[src/rtl/vga_pkg.sv]
// Shared framebuffer definitions: frame geometry, pixel word layout,
// read-return tags and clear engine states.
package vga_pkg;

  localparam int FB_DEPTH = 307200;
  localparam int H_ACTIVE = 640;
  localparam int V_ACTIVE = 480;

  // Pixel word: 12-bit RGB packed into the low bits of a 16-bit word.
  localparam int PIX_W       = 16;
  localparam int RGB_FIELD_W = 4;
  localparam int RGB_R_LSB   = 8;
  localparam int RGB_G_LSB   = 4;
  localparam int RGB_B_LSB   = 0;

  typedef logic [PIX_W-1:0] pixel_t;

  // Identifies who owns a read that is travelling through the RAM pipeline.
  typedef enum logic [1:0] {
    TAG_NONE = 2'd0,
    TAG_DISP = 2'd1,
    TAG_CPU  = 2'd2
  } rd_tag_t;

  typedef enum logic {
    CLR_IDLE = 1'b0,
    CLR_RUN  = 1'b1
  } clr_state_t;

endpackage

[src/rtl/vga_fb_clear_engine.sv]
// Frame clear engine: walks every framebuffer address once, writing a
// latched fill colour whenever the arbiter hands it an idle RAM cycle.
module vga_fb_clear_engine #(
  parameter int ADDR_W   = 19,
  parameter int DATA_W   = 16,
  parameter int FB_DEPTH = vga_pkg::FB_DEPTH
) (
  input  logic              clk,
  input  logic              rst_n,
  input  logic              start,
  input  logic [DATA_W-1:0] color,
  input  logic              grant,
  output logic              busy,
  output logic              done,
  output logic [ADDR_W-1:0] addr,
  output logic [DATA_W-1:0] fill_color
);
  import vga_pkg::*;

  localparam logic [ADDR_W-1:0] LAST_ADDR = ADDR_W'(FB_DEPTH - 1);

  clr_state_t        state_q;
  clr_state_t        state_d;
  logic [ADDR_W-1:0] addr_q;
  logic [DATA_W-1:0] color_q;
  logic              done_q;
  logic              last_grant;

  assign last_grant = (state_q == CLR_RUN) && grant && (addr_q == LAST_ADDR);

  // State register; a reset mid-clear simply drops back to IDLE.
  always_ff @(posedge clk or negedge rst_n) begin
    if (!rst_n) state_q <= CLR_IDLE;
    else        state_q <= state_d;
  end

  // Next state: start is only honoured from IDLE, RUN ends on the last grant.
  always_comb begin
    state_d = state_q;
    case (state_q)
      CLR_IDLE: if (start)      state_d = CLR_RUN;
      CLR_RUN:  if (last_grant) state_d = CLR_IDLE;
      default:                  state_d = CLR_IDLE;
    endcase
  end

  // Address walk, colour capture and the one-cycle done pulse.
  always_ff @(posedge clk or negedge rst_n) begin
    if (!rst_n) begin
      addr_q  <= '0;
      color_q <= '0;
      done_q  <= 1'b0;
    end else begin
      done_q <= last_grant;
      if ((state_q == CLR_IDLE) && start) begin
        addr_q  <= '0;
        color_q <= color;
      end else if ((state_q == CLR_RUN) && grant && !last_grant) begin
        addr_q <= addr_q + ADDR_W'(1);
      end
    end
  end

  assign busy       = (state_q == CLR_RUN);
  assign done       = done_q;
  assign addr       = addr_q;
  assign fill_color = color_q;

endmodule

[src/rtl/vga_fb_arbiter.sv]
// Framebuffer RAM arbiter: display fetch, CPU port and clear engine share a
// single-port synchronous RAM. Display has deadline priority, the CPU is
// protected from starvation, and the clear engine soaks up idle cycles.
module vga_fb_arbiter #(
  parameter int ADDR_W   = 19,
  parameter int DATA_W   = 16,
  parameter int FB_DEPTH = vga_pkg::FB_DEPTH,
  parameter int MAX_WAIT = 8
) (
  input  logic              clk,
  input  logic              rst_n,
  input  logic              disp_req,
  input  logic [ADDR_W-1:0] disp_addr,
  output logic              disp_gnt,
  output logic              disp_rvalid,
  output logic [DATA_W-1:0] disp_rdata,
  input  logic              cpu_valid,
  input  logic              cpu_we,
  input  logic [ADDR_W-1:0] cpu_addr,
  input  logic [DATA_W-1:0] cpu_wdata,
  output logic              cpu_ready,
  output logic              cpu_rvalid,
  output logic [DATA_W-1:0] cpu_rdata,
  input  logic              clear_start,
  input  logic [DATA_W-1:0] clear_color,
  output logic              clear_busy,
  output logic              clear_done,
  output logic [15:0]       disp_stall_cnt,
  output logic              mem_en,
  output logic              mem_we,
  output logic [ADDR_W-1:0] mem_addr,
  output logic [DATA_W-1:0] mem_wdata,
  input  logic [DATA_W-1:0] mem_rdata
);
  import vga_pkg::*;

  localparam logic [7:0] WAIT_LIMIT = 8'(MAX_WAIT);

  logic [7:0]        wait_cnt;
  logic              clr_gnt;
  logic [ADDR_W-1:0] clr_addr;
  logic [DATA_W-1:0] clr_color;
  rd_tag_t           tag_issue;
  rd_tag_t           tag_q1;
  rd_tag_t           tag_q2;
  logic [DATA_W-1:0] disp_hold_q;
  logic [DATA_W-1:0] cpu_hold_q;

  vga_fb_clear_engine #(
    .ADDR_W   (ADDR_W),
    .DATA_W   (DATA_W),
    .FB_DEPTH (FB_DEPTH)
  ) u_clear (
    .clk        (clk),
    .rst_n      (rst_n),
    .start      (clear_start),
    .color      (clear_color),
    .grant      (clr_gnt),
    .busy       (clear_busy),
    .done       (clear_done),
    .addr       (clr_addr),
    .fill_color (clr_color)
  );

  // Pick at most one winner per cycle; a starved CPU jumps the display.
  always_comb begin
    disp_gnt  = 1'b0;
    cpu_ready = 1'b0;
    clr_gnt   = 1'b0;
    tag_issue = TAG_NONE;
    if (cpu_valid && (wait_cnt == WAIT_LIMIT)) cpu_ready = 1'b1;
    else if (disp_req)                         disp_gnt  = 1'b1;
    else if (cpu_valid)                        cpu_ready = 1'b1;
    else if (clear_busy)                       clr_gnt   = 1'b1;
    if (disp_gnt)                  tag_issue = TAG_DISP;
    else if (cpu_ready && !cpu_we) tag_issue = TAG_CPU;
  end

  // CPU starvation counter: counts stalled cycles of a pending request.
  always_ff @(posedge clk or negedge rst_n) begin
    if (!rst_n)                      wait_cnt <= '0;
    else if (!cpu_valid || cpu_ready) wait_cnt <= '0;
    else if (wait_cnt < WAIT_LIMIT)  wait_cnt <= wait_cnt + 8'd1;
  end

  // Saturating count of cycles the display was left waiting.
  always_ff @(posedge clk or negedge rst_n) begin
    if (!rst_n)                                                disp_stall_cnt <= '0;
    else if (disp_req && !disp_gnt && (disp_stall_cnt != 16'hFFFF)) disp_stall_cnt <= disp_stall_cnt + 16'd1;
  end

  // Issue stage: register the winner's access onto the RAM port.
  always_ff @(posedge clk or negedge rst_n) begin
    if (!rst_n) begin
      mem_en    <= 1'b0;
      mem_we    <= 1'b0;
      mem_addr  <= '0;
      mem_wdata <= '0;
    end else begin
      mem_en <= disp_gnt || cpu_ready || clr_gnt;
      mem_we <= (cpu_ready && cpu_we) || clr_gnt;
      if (disp_gnt) begin
        mem_addr <= disp_addr;
      end else if (cpu_ready) begin
        mem_addr  <= cpu_addr;
        mem_wdata <= cpu_wdata;
      end else if (clr_gnt) begin
        mem_addr  <= clr_addr;
        mem_wdata <= clr_color;
      end
    end
  end

  // Read tags follow the RAM latency; return data is held after its pulse.
  always_ff @(posedge clk or negedge rst_n) begin
    if (!rst_n) begin
      tag_q1      <= TAG_NONE;
      tag_q2      <= TAG_NONE;
      disp_hold_q <= '0;
      cpu_hold_q  <= '0;
    end else begin
      tag_q1 <= tag_issue;
      tag_q2 <= tag_q1;
      if (tag_q2 == TAG_DISP) disp_hold_q <= mem_rdata;
      if (tag_q2 == TAG_CPU)  cpu_hold_q  <= mem_rdata;
    end
  end

  assign disp_rvalid = (tag_q2 == TAG_DISP);
  assign cpu_rvalid  = (tag_q2 == TAG_CPU);
  assign disp_rdata  = disp_rvalid ? mem_rdata : disp_hold_q;
  assign cpu_rdata   = cpu_rvalid  ? mem_rdata : cpu_hold_q;

endmodule

[config.mk]
export PLATFORM = asap7
export DESIGN_NAME = vga_fb_arbiter
export DESIGN_NICKNAME = d
export VERILOG_FILES = /design/src/rtl/vga_pkg.sv /design/src/rtl/vga_fb_clear_engine.sv /design/src/rtl/vga_fb_arbiter.sv
export SDC_FILE = /design/constraint.sdc
export NUM_CORES = 1
export LEC_CHECK = 0
export BUFFER_PORTS_ARGS = -buffer_cell BUFx2_ASAP7_75t_R
export CAP_MARGIN = 20
export CORE_MARGIN = 1
export CORE_UTILIZATION = 55
export CORNER = BC
export CTS_CLUSTER_SIZE = 20
export DETAILED_ROUTE_END_ITERATION = 16
export GPL_TIMING_DRIVEN = 0
export PLACE_DENSITY = 0.83
export SLEW_MARGIN = 30
export SYNTH_ARGS = -nofsm -noshare
export SYNTH_HDL_FRONTEND = slang
export SYNTH_SLANG_ARGS = --single-unit
[constraint.sdc]
# times in ps, capacitances in fF
create_clock -name clk -period 390 [get_ports clk]
set_clock_uncertainty 15 [all_clocks]
set_input_delay 39 -clock clk [delete_from_list [all_inputs] [get_ports clk]]
set_output_delay 39 -clock clk [all_outputs]
set_load 2 [all_outputs]
-- Word level (Yosys, flattened, before mapping)
Cells that the tools add are included.
- bitwise gates (word level): 2
- mux-type cells: 25
- reduce and logical (&&, ||, !) cells: 22
- eq/ne operators: 5
- $add $sub $neg: 3
- order comparisons: 1
- operators with widths (operator ; number):
    2-to-1 mux 19 bit ; 5
    2-to-1 mux 16 bit ; 4
    adder 19 x 1 -> 19 bit, second input constant ; 1
    equality test 19 bit, second input constant ; 1
    adder 16 x 1 -> 16 bit, second input constant ; 1
    2-to-1 mux 8 bit ; 2
    inequality test 16 bit, second input constant ; 1
    2-to-1 mux 1 bit ; 11
    logical AND 1 bit ; 9
    adder 8 x 1 -> 8 bit, second input constant ; 1
    equality test 8 x 4 -> 1 bit, second input constant ; 1
    less-than comparator 8 x 4 -> 1 bit, second input constant ; 1
    nonzero test 2 bit ; 3
    zero test 1 bit ; 4
    logical OR 1 bit ; 4
    2-to-1 mux 2 bit ; 2
    nonzero test 3 bit ; 1
    equality test 2 x 1 -> 1 bit, second input constant ; 1
    equality test 2 bit, second input constant ; 1
    inverter 1 bit ; 2
    one-hot mux 1 bit (2 select lines) ; 1
    AND reduction 2 bit ; 1
- word-level logic and storage cells: 72
- output and inout bits: 91
- register bits: 134
- input port bits: 92

-- Logic depth before layout (Yosys ltp)
Gate-level depths: netlist of run 1.
- word-level depth: 10
- mapped depth: 7
- mapped depth without buffers: 6

-- By module
Synthesis of run 1 repeated with hierarchy kept, for this count alone.
- cells, all modules: 660
- area, all modules: 98.386 sq um
- by module, submodules not included (module ; times used ; cells each ; seq. area each (sq um) ; area each (sq um)):
    vga_fb_arbiter ; 1 ; 459 ; 36.771 ; 70.319
    vga_fb_clear_engine ; 1 ; 201 ; 14.026 ; 28.066

-- Worst setup path after synthesis of run 1
OpenSTA, ideal clock, no wires.
- path kind: reg-to-reg
- from: reg u_clear.addr_q[0] (netlist: u_clear.addr[0])
- to: reg u_clear.addr_q[16] (netlist: u_clear.addr[16])
- buffers on the path: 1
- period minus slack after synthesis: 244.0 ps
- library setup time: 14.6 ps
- arrival: 214.4 ps
- stages on the path, launching flop included: 7
- slack: 146.0 ps
- data required time: 360.4 ps
- cells stage by stage: DFFASRHQNx1 BUFx6f OR5x1 OR4x2 OR5x1 XOR2x2 AND2x4
- word-level cells in the longest chain between the ends: 5
- elaborated cells between the ends (all ways): 8
- those cells by class: add/sub (1); eq/ne (1); mux (2); reduce/logical (4)
- ends and longest elaborated chain (what ; RTL line ; source):
    from (decl) ; vga_fb_clear_engine.sv:24 ; logic [ADDR_W-1:0] addr_q;
    from (signal assigned) ; vga_fb_clear_engine.sv:59 ; addr_q <= addr_q + ADDR_W'(1);
    parallel branches: the longest is 5 deep, another holds adder 19 x 1 -> 19 bit ; n/a ;
Parallel ways; which one is timed is not known. The select of a mux whose other input is x is not followed.
A chain may end at the register's enable or synchronous reset.

-- Worst setup path in the final report of run 1
- from: reg wait_cnt[1]
- to: out cpu_ready
- word-level cells in the longest chain between the ends: 3
- ends and longest elaborated chain (what ; RTL line ; source):
    from (decl) ; vga_fb_arbiter.sv:39 ; logic [7:0] wait_cnt;
    from (signal assigned) ; vga_fb_arbiter.sv:83 ; else if (wait_cnt < WAIT_LIMIT) wait_cnt <= wait_cnt + 8'd1;
    equality test 8 x 4 -> 1 bit ; vga_fb_arbiter.sv:71 ; if (cpu_valid && (wait_cnt == WAIT_LIMIT)) cpu_ready = 1'b1;
    logical AND 1 bit ; vga_fb_arbiter.sv:71 ;
    2-to-1 mux 1 bit ; vga_fb_arbiter.sv:71 ;
    to (decl) ; vga_fb_arbiter.sv:21 ; output logic cpu_ready,
No other way between the ends.

==> results of run 1 <==
## state kept, by name (all words and copies together), names as in the netlist
register,flops
tag_q2,2
disp_stall_cnt,16
u_clear.addr,19
u_clear.busy,1
mem_en,1
u_clear.done,1
u_clear.fill_color,16
disp_hold_q,16
mem_we,1
mem_wdata,16
cpu_hold_q,16
mem_addr,19
tag_q1,2
wait_cnt,8
## cell type report
cell class	count	area (um2)
buffer	39	2.99
clock buffer	23	4.33
clock inverter	9	0.773
fill	756	33.3
inverter	74	3.24
multi-input combinational	348	37.2
sequential	134	50.8
tap	96	2.80
tie	134	5.86
timing repair buffer	368	27.4
## critical path, delay by kind of cell, from the launching register on
kind                   cells  cell delay [ps]
AOI/OAI and AO/OA          1               19
buffers and inverters      3               67
DFF                        1               51
and+or+nand+nor            2               50
## power groups by stage
stage | Combinational, mW | Clock (mW) | Sequential [mW]
2_1_floorplan | 0.218 | 0 | 0.562
3_3_place_gp | 0.319 | 0 | 0.570
3_5_place_dp | 0.325 | 0 | 0.569
4_1_cts | 0.392 | 0.538 | 0.561
5_1_grt | 0.417 | 0.555 | 0.566
6_report | 0.401 | 0.538 | 0.563
## worst max path at each step
stage / from / endpoint / slack [ps] / cells past startpoint
after CTS: wait_cnt[1]$_DFFE_PN0P_ / cpu_ready / 88 / 6
after global routing: wait_cnt[1]$_DFFE_PN0P_ / cpu_ready / 78 / 6
after detailed placement: u_clear.addr[0]$_DFFE_PN0P_ / u_clear.addr[16]$_DFFE_PN0P_ / 139 / 6
final: wait_cnt[1]$_DFFE_PN0P_ / cpu_ready / 85 / 6
after floorplan: u_clear.addr[0]$_DFFE_PN0P_ / u_clear.addr[16]$_DFFE_PN0P_ / 146 / 6
after global placement: u_clear.addr[0]$_DFFE_PN0P_ / u_clear.addr[16]$_DFFE_PN0P_ / 140 / 6
## kinds of logic (layout without fill, tap and decap cells)
| group | Yosys count | in the layout |
|---|---|---|
| simple gates | 176 | 176 |
| buf+inv | 113 | 513 |
| compound gates | 158 | 158 |
| other cells | 1 | 134 |
| flops | 134 | 134 |
| xor+xnor | 14 | 14 |
## cell usage in the layout, fill, tap and decap left out, drive strengths merged
cell type / instances
OR2: 9
OA21: 38
OAI22: 18
AOI211: 2
INV: 83
AO221: 17
AND4: 5
OA211: 24
OR4: 9
DFFASRHQN: 134
BUF: 430
OAI21: 32
NOR3: 3
OR3: 17
NAND2: 57
AO21: 23
XOR2: 4
AND3: 11
AOI21: 4
AND2: 10
NAND3: 3
OR5: 6
XNOR2: 10
TIEHI: 134
AND5: 3
NOR2: 43
## routing by layer
metal  wire [um]  track usage [%]  share of wire (%)
M2           724             26.6                 30
M6             0                0                  0
M4           270             3.85                 11
M3          1240             27.7                 52
M7             0                0                  0
M5           147             4.93                6.2
## stage by stage
stage	utilization, %	cell area (um2)	hold WS, ps	instances
finish	80.2	135	0.474	1225
global route	80.2	135	0.0586	1225
CTS	80.2	135	0.0797	1225
detailed placement	69.3	117	16.2	1009
global placement	68.9	116	16.3	1007
floorplan	-	100	7.10	729
==> flow_summary.json, run 1 <==
{
  "p_per_area_nw_per_um2": 11100,
  "core-area_um2": 169,
  "synth_area_leaders": "DFFASRHQNx1, NAND2x1, OA21x2, NOR2x1, OAI21x1",
  "clk_latency_ps": 62,
  "netlist_area_um2": 94.2,
  "cts_buffer_depth": 2,
  "synth.avg_cell_area_um2": 0.158,
  "critPathKind": "reg -> out",
  "place_congestion": 0.568,
  "dr.pass1.iters": 4,
  "dieArea_um2": 228,
  "yosysMostFrequentCell": "DFFASRHQNx1",
  "max_stage_delay_ps": 51,
  "drc_errors": 0,
  "async_flop_share_pct": 100,
  "cts.sinks": 134,
  "status": "finished, final reports clean",
  "fin_crit_ps": 305,
  "initial_core_util_pct": 55.9,
  "slowest_stage": "DFFASRHQNx1",
  "cts.reportedPaths.clkPinSlew_ps": 12,
  "htreeDepth": 4,
  "tns_ps": 0,
  "rows": 48,
  "grt_pass1_vias": 7679,
  "drv_cap": 0,
  "wirelength_mm": 2.38,
  "cp-start-kind": "flop",
  "ys_seq_area_share_pct": 53.9,
  "finalHoldViolCount": 0,
  "rr_startpoint": "u_clear.addr[0]$_DFFE_PN0P_",
  "grt_first_pass_wirelength_mm": 3.74,
  "layout-drive-gt1-share_pct": 48.0,
  "r2r-end": "u_clear.addr[16]$_DFFE_PN0P_",
  "worst_slack_ps": 85.5,
  "cp-end-kind": "output port",
  "synth_top_area_cell": "DFFASRHQNx1",
  "arrival_ps": 251,
  "cts_tree": "built",
  "root_buffer": "BUFx4",
  "numCtsBuffers": 17,
  "ys.flop_type": "DFFASRHQNx1",
  "post_synth_inst_count": 596,
  "tightest_slew_ps": 110,
  "ant_nets": 0,
  "num_io_pins": 183,
  "track_usage_pct": 12.9,
  "yosys.area_share.adder_pct": 0,
  "hpwl_mm": 1.56,
  "hold_buffers": 184,
  "drt_iter0_markers": 190,
  "areaGrowthSynthToFinish_pct": 43.6,
  "die_h_um": 15.1,
  "cp.required_ps": 336,
  "grt_overflow_total": 0,
  "power_switching_uw": 462,
  "max-slew-margin-rel_pct": 65.5,
  "totalPowerFinal_mw": 1.50,
  "avgRoutedWirePerCell_um": 1.94,
  "hp-class": "in -> async",
  "peakVddDrop_mv": 4.63,
  "synthSimpleGateAreaFrac_pct": 17.6,
  "post-cts-setup-buffers": 0,
  "p_clk_share_pct": 35.8,
  "yosysTopAreaCellShare_pct": 53.9,
  "dp_slack_ps": 139,
  "synth_xor_area_share_pct": 2.38,
  "yosys_register_bits": 134,
  "die_width_um": 15.1,
  "period_share_pct": 78.1,
  "viasPerCell": 6.54,
  "synth_comb_area_leader": "compound AO/OA/AOI/OAI gates",
  "rrSetupSlack_ps": 133,
  "p_seq_share_pct": 37.5,
  "grt_max_degree": 53,
  "p_int_mw": 1.04,
  "io_buffers": 182,
  "rsz0062_at_grt": "no",
  "slew_violations": 0,
  "comb_power_share_pct": 26.7,
  "synth_compound_area_share_pct": 19.5,
  "worst-path-max-fanout": 10,
  "path_cells": "AND3x1 > AND4x1 > OA21x2 > BUFx2 > BUFx2 > BUFx2",
  "cts_resized": 0,
  "num-nets-final": 1208,
  "via_count": 8010,
  "synthDistinctLibCells": 35,
  "final-setup-viol-count": 0,
  "swShare_pct": 30.8,
  "rr_worst_depth": 6,
  "diodes": 0,
  "leakagePower_nw": 66.0,
  "synth_common_cells": "DFFASRHQNx1, INVx1, NAND2x1",
  "yosys_warnings": 1,
  "fmax_ghz": 3.28,
  "cpMostUsedCell": "BUFx2"
}
(Power assumes the default switching activity.)
==> run 2: changes to the inputs <==
--- a/config.mk
+++ b/config.mk
@@ -5,15 +5,16 @@
 export SDC_FILE = /design/constraint.sdc
 export NUM_CORES = 1
 export LEC_CHECK = 0
+export ABC_AREA = 1
 export BUFFER_PORTS_ARGS = -buffer_cell BUFx2_ASAP7_75t_R
 export CAP_MARGIN = 20
 export CORE_MARGIN = 1
-export CORE_UTILIZATION = 55
+export CORE_UTILIZATION = 51
 export CORNER = BC
 export CTS_CLUSTER_SIZE = 20
 export DETAILED_ROUTE_END_ITERATION = 16
 export GPL_TIMING_DRIVEN = 0
-export PLACE_DENSITY = 0.83
+export PLACE_DENSITY = 0.79
 export SLEW_MARGIN = 30
 export SYNTH_ARGS = -nofsm -noshare
 export SYNTH_HDL_FRONTEND = slang
==> constraint.sdc (replaced) <==
# times in ps, capacitances in fF
create_clock -name clk -period 280 [get_ports clk]
set_clock_uncertainty 15 [all_clocks]
set_input_delay 28 -clock clk [delete_from_list [all_inputs] [get_ports clk]]
set_output_delay 28 -clock clk [all_outputs]
set_load 2 [all_outputs]
==> run 2 against run 1 <==
- first-iteration DRC count shrank 9.5%
- clock power increased by 34%
- sequential share of layout area decreased by 6.0 points
- count of clock-buffer cells in the layout shrank 3
- cell count rose by 26%
- combinational power is 51% higher
- hold slack lost 0.18 ps
- critical path type unchanged
- flip-flop and latch count did not move
- global-route usage down 0.92 points
- wire length up 18%
==> flow_summary.json, run 2 <==
{
  "root_buffer": "BUFx4",
  "ys.flop_type": "DFFASRHQNx1",
  "synth_compound_area_share_pct": 14.0,
  "synth.avg_cell_area_um2": 0.141,
  "cts.sinks": 134,
  "avgRoutedWirePerCell_um": 1.81,
  "hp-class": "in -> reg",
  "max-slew-margin-rel_pct": 62.0,
  "cp-end-kind": "output port",
  "dp_slack_ps": 24.5,
  "core-area_um2": 213,
  "r2r-end": "mem_wdata[14]$_DFFE_PN0P_",
  "io_buffers": 181,
  "synth_comb_area_leader": "simple AND/OR/NAND/NOR gates",
  "dr.pass1.iters": 4,
  "cp.required_ps": 237,
  "grt_pass1_vias": 8968,
  "yosys_warnings": 1,
  "post_synth_inst_count": 779,
  "clk_latency_ps": 65,
  "grt_overflow_total": 0,
  "status": "finished, final reports clean",
  "viasPerCell": 6.09,
  "rr_startpoint": "wait_cnt[0]$_DFFE_PN0P_",
  "yosysTopAreaCellShare_pct": 46.2,
  "fmax_ghz": 3.71,
  "arrival_ps": 226,
  "hold_path_depth": 6,
  "rows": 54,
  "final_common_cell": "BUFx2",
  "yosysMostFrequentCell": "DFFASRHQNx1",
  "htreeDepth": 4,
  "numCtsBuffers": 17,
  "num-nets-final": 1517,
  "swShare_pct": 33.6,
  "path_cells": "NAND2x1 > NOR3x1 > NAND2x2 > NAND2x2 > NAND2x2 > INVx5 > BUFx12f > BUFx2",
  "drt_iter0_markers": 172,
  "rrSetupSlack_ps": 20,
  "grt_first_pass_wirelength_mm": 4.33,
  "final_cell_mix": "BUFx2, DFFASRHQNx1, TIEHIx1",
  "drc_errors": 0,
  "power_switching_uw": 681,
  "comb_power_share_pct": 29.9,
  "critPathKind": "reg -> out",
  "netlist_area_um2": 110,
  "totalPowerFinal_mw": 2.03,
  "hold_slack_ps": 0.295,
  "synth_common_cells": "DFFASRHQNx1, NOR2x1, NAND2x1",
  "cts.reportedPaths.clkPinSlew_ps": 14,
  "peakVddDrop_mv": 4.87,
  "async_flop_share_pct": 100,
  "yosys.area_share.adder_pct": 0,
  "wirelength_mm": 2.80,
  "p_seq_share_pct": 34.5,
  "wirelength_m2_um": 905,
  "tightest_slew_ps": 122,
  "wl_m3_mm": 1.51,
  "cts_tree": "built",
  "die_width_um": 16.7,
  "worst_slack_ps": 10.6,
  "leakagePower_nw": 86.9,
  "diodes": 0,
  "layout-drive-gt1-share_pct": 45.4,
  "yosys_register_bits": 134,
  "rr_worst_depth": 11,
  "period_share_pct": 96.2,
  "track_usage_pct": 12.0,
  "synthDistinctLibCells": 28,
  "slew_violations": 0,
  "ys_seq_area_share_pct": 46.2,
  "p_per_area_nw_per_um2": 12600,
  "hold_start": "cpu_addr[10]",
  "cp-start-kind": "flop",
  "synth_area_leaders": "DFFASRHQNx1, NOR2x1, NAND2x1, AO21x1, OAI21x1",
  "num_io_pins": 183,
  "initial_core_util_pct": 51.5,
  "synth_xor_area_share_pct": 1.60,
  "route.m4.wl_um": 263,
  "via_count": 9414,
  "worst-path-max-fanout": 10,
  "max_stage_delay_ps": 46,
  "ant_nets": 0,
  "tns_ps": 0,
  "grt_max_degree": 53,
  "p_int_mw": 1.35,
  "rsz0062_at_grt": "no",
  "final-setup-viol-count": 0,
  "slowest_stage": "DFFASRHQNx1",
  "dieArea_um2": 278,
  "cts_buffer_depth": 2,
  "min_to": "mem_addr[10]$_DFFE_PN0P_",
  "areaGrowthSynthToFinish_pct": 46.3,
  "synth_top_area_cell": "DFFASRHQNx1",
  "synthSimpleGateAreaFrac_pct": 31.4,
  "p_clk_share_pct": 35.6,
  "drv_cap": 0,
  "cpMostUsedCell": "NAND2x2",
  "die_h_um": 16.7,
  "finalHoldViolCount": 0,
  "hpwl_mm": 1.76,
  "fin_crit_ps": 269,
  "place_congestion": 0.540
}
run 2: worst max-delay path by stage:
| stage | startpoint | to | slack, ps | cells after the start |
|---|---|---|---|---|
| floorplan | disp_stall_cnt[1]$_DFFE_PN0P_ | disp_stall_cnt[11]$_DFFE_PN0P_ | 46 | 9 |
| global placement | wait_cnt[0]$_DFFE_PN0P_ | cpu_ready | 27 | 8 |
| detailed placement | wait_cnt[0]$_DFFE_PN0P_ | cpu_ready | 25 | 8 |
| CTS | wait_cnt[1]$_DFFE_PN0P_ | cpu_ready | 9 | 8 |
| global route | wait_cnt[0]$_DFFE_PN0P_ | cpu_ready | 3 | 8 |
| finish | wait_cnt[0]$_DFFE_PN0P_ | cpu_ready | 11 | 8 |
run 2: cells by family after synthesis:
kind of cell    count (synthesis)
simple gates                  355
compound gates                150
flops                         134
buf+inv                       128
xor+xnor                       11
other cells                     1
run 2: cell type report:
type / instances / area (um2)
tap: 108 / 3.15
clock inverter: 12 / 1.55
sequential: 134 / 50.8
inverter: 88 / 3.98
clock buffer: 20 / 3.69
buffer: 40 / 3.50
multi-input combinational: 516 / 51.7
tie: 134 / 5.86
fill: 929 / 52.5
timing repair buffer: 494 / 36.7
run 2: metal layers:
layer / GRT usage, % / vias to the layer above / part of all wire [%]
M7: 0 / - / 0
M6: 0 / 0 / 0
M5: 3.75 / 0 / 4.3
M4: 2.89 / 142 / 9.4
M3: 26.7 / 636 / 54
M2: 25.0 / 5042 / 32
M1: - / 3594 / -
run 2: metrics by stage:
step / cell area [um2] / utilization (%) / cells
finish: 161 / 75.4 / 1546
global route: 161 / 75.4 / 1546
CTS: 157 / 73.6 / 1495
detailed placement: 133 / 62.2 / 1203
global placement: 132 / 61.9 / 1201
floorplan: 116 / - / 912
run 2: worst max-delay path, delay by kind of cell (launching register included):
kind                   cells  cell delay [ps]
buffers and inverters      3               38
DFF                        1               46
and+or+nand+nor            5               73
run 2: what timing repair did:
| action | 4_1_cts | 5_1_grt |
|---|---|---|
| hold buffers | 252 | 48 |
| gates cloned | 0 | 0 |
| endpoints found under the setup margin | 1 | 1 |
| setup buffers | 8 | 3 |
| gates resized for setup | 0 | 0 |
| pin swaps | 4 | 5 |
| hold endpoints to repair | 135 | 33 |
run 2: power groups by stage:
stage          clock network (mW)  registers [mW]  logic (mW)
5_1_grt                     0.749           0.703       0.630
3_5_place_dp                    0           0.712       0.476
3_3_place_gp                    0           0.714       0.467
4_1_cts                     0.725           0.700       0.577
6_report                    0.722           0.700       0.606
2_1_floorplan                   0           0.707       0.341
==> run 3: changes to the inputs <==
--- a/config.mk
+++ b/config.mk
@@ -14,7 +14,7 @@
 export CTS_CLUSTER_SIZE = 20
 export DETAILED_ROUTE_END_ITERATION = 16
 export GPL_TIMING_DRIVEN = 0
-export PLACE_DENSITY = 0.79
+export PLACE_DENSITY = 0.82
 export SLEW_MARGIN = 30
 export SYNTH_ARGS = -nofsm -noshare
 export SYNTH_HDL_FRONTEND = slang
==> run 3 against run 2 <==
- die area unchanged
- critical path depth decreased by 1
- utilization decreased by 0.79 points
- wire length fell by 2.5%
- register-to-register slack lost 5 ps
- first-iteration DRC count increased by 5.2%
- sequential share of layout area is 0.33 points higher
- cell count decreased by 1.6%
- largest cell class unchanged
==> flow_summary.json, run 3 (synthesized netlist as in run 2, its figures left out) <==
{
  "final_common_cell": "BUFx2",
  "crit_end": "cpu_ready",
  "route.m4.wl_um": 253,
  "final-setup-viol-count": 0,
  "layout-drive-gt1-share_pct": 44.5,
  "hpwl_mm": 1.78,
  "htreeDepth": 4,
  "r2r-end": "mem_addr[13]$_DFFE_PN0P_",
  "slowest_stage": "DFFASRHQNx1",
  "areaGrowthSynthToFinish_pct": 44.8,
  "worst-path-max-fanout": 11,
  "cp.required_ps": 237,
  "rows": 54,
  "via_count": 9295,
  "p_per_area_nw_per_um2": 12700,
  "clk_latency_ps": 63,
  "startpoint": "wait_cnt[0]$_DFFE_PN0P_",
  "status": "finished, final reports clean",
  "dieArea_um2": 278,
  "cpMostUsedCell": "NAND2x2",
  "initial_core_util_pct": 51.5,
  "root_buffer": "BUFx4",
  "grt_first_pass_wirelength_mm": 4.30,
  "fin_util_pct": 74.6,
  "viasPerCell": 6.11,
  "cp-start-kind": "flop",
  "cts_tree": "built",
  "drc_errors": 0,
  "rr_startpoint": "wait_cnt[0]$_DFFE_PN0P_",
  "io_buffers": 181,
  "max-slew-margin-rel_pct": 66.2,
  "rr_worst_depth": 11,
  "cts.reportedPaths.clkPinSlew_ps": 13,
  "cp-end-kind": "output port",
  "arrival_ps": 227,
  "final_cell_mix": "BUFx2, DFFASRHQNx1, TIEHIx1",
  "place_congestion": 0.534,
  "num-nets-final": 1494,
  "leakagePower_nw": 86.2,
  "core-area_um2": 213,
  "grt_max_degree": 39,
  "dr.pass1.iters": 6,
  "cts_buffer_depth": 2,
  "fmax_ghz": 3.71,
  "ant_nets": 0,
  "drt_iter0_markers": 181,
  "path_cells": "NAND2x1 > NOR3x1 > NAND2x2 > NAND2x2 > NAND2x2 > INVx5 > BUFx6f",
  "grt_overflow_total": 0,
  "wirelength_m2_um": 895,
  "die_h_um": 16.7,
  "period_share_pct": 96.3,
  "slew_violations": 0,
  "cts.sinks": 134,
  "avgRoutedWirePerCell_um": 1.79,
  "numCtsBuffers": 17,
  "finalHoldViolCount": 0,
  "rrSetupSlack_ps": 15,
  "rsz0062_at_grt": "no",
  "diodes": 0,
  "hp-class": "in -> reg",
  "num_io_pins": 183,
  "drv_cap": 0,
  "peakVddDrop_mv": 5.71,
  "fin_crit_ps": 270,
  "wl_m3_mm": 1.47,
  "max_stage_delay_ps": 51,
  "track_usage_pct": 11.8,
  "die_width_um": 16.7,
  "grt_pass1_vias": 9045,
  "wirelength_mm": 2.73,
  "tns_ps": 0,
  "tightest_slew_ps": 108,
  "critPathKind": "reg -> out"
}
run 3: critical path, delay by kind of cell (launching register included):
kind | cells | cell delay (ps)
buffers and inverters | 2 | 29
DFF | 1 | 51
and+or+nand+nor | 5 | 75
run 3: stage by stage:
step | setup slack, ps | hold WS, ps | power (mW) | cells | cell area, um2
2_1_floorplan | 45.8 | -3.90 | 1.05 | 912 | 116
3_3_place_gp | 25.9 | 16.7 | 1.18 | 1201 | 132
3_5_place_dp | 24.5 | 16.7 | 1.19 | 1204 | 133
4_1_cts | 2.93 | -23.5 | 2.01 | 1491 | 157
5_1_grt | 2.06 | 0.0759 | 2.08 | 1522 | 159
6_report | 10.5 | 0.765 | 2.02 | 1522 | 159
run 3: cell type report:
cell class	instances	area [um2]
plain buffers	39	3.24
clock buffers	19	3.78
clock inverters	12	1.33
fillers	930	54.2
inverters	88	3.98
multi-input cells	516	51.7
flip-flops and latches	134	50.8
well taps	108	3.15
tie cells	134	5.86
repair buffers	472	35.4
run 3: routing by layer:
layer | GRT usage (%) | up-vias | share of wire, %
M1 | - | 3547 | -
M3 | 26.3 | 610 | 54
M2 | 24.6 | 4993 | 33
M6 | 0 | 0 | 0
M4 | 2.90 | 145 | 9.3
M7 | 0 | - | 0
M5 | 3.40 | 0 | 4.1
run 3: what timing repair did:
action,CTS,global route
resized for setup,0,3
setup buffers,5,6
hold buffers,251,26
pin swaps,5,5
endpoints found under the hold margin,152,23
endpoints found under the setup margin,1,1
run 3: how the worst min path moves through the flow:
stage	startpoint	end	slack, ps	cells past startpoint
3_3_place_gp	tag_q1[1]$_DFF_PN0_	tag_q2[1]$_DFF_PN0_	17	1
5_1_grt	cpu_addr[17]	mem_addr[17]$_DFFE_PN0P_	0.08	6
6_report	cpu_addr[17]	mem_addr[17]$_DFFE_PN0P_	0.8	6
2_1_floorplan	rst_n	cpu_hold_q[0]$_DFF_PN0_	-4	0
4_1_cts	disp_addr[18]	mem_addr[18]$_DFFE_PN0P_	-24	4
3_5_place_dp	tag_q1[1]$_DFF_PN0_	tag_q2[1]$_DFF_PN0_	17	1
run 3: where the power goes:
group / internal [mW] / leakage, nW / total (mW) / switching, mW
registers: 0.652 / 15.6 / 0.700 / 0.0482
logic: 0.295 / 66.2 / 0.593 / 0.298
clock network: 0.407 / 4.45 / 0.730 / 0.324
total: 1.35 / 86.2 / 2.02 / 0.670
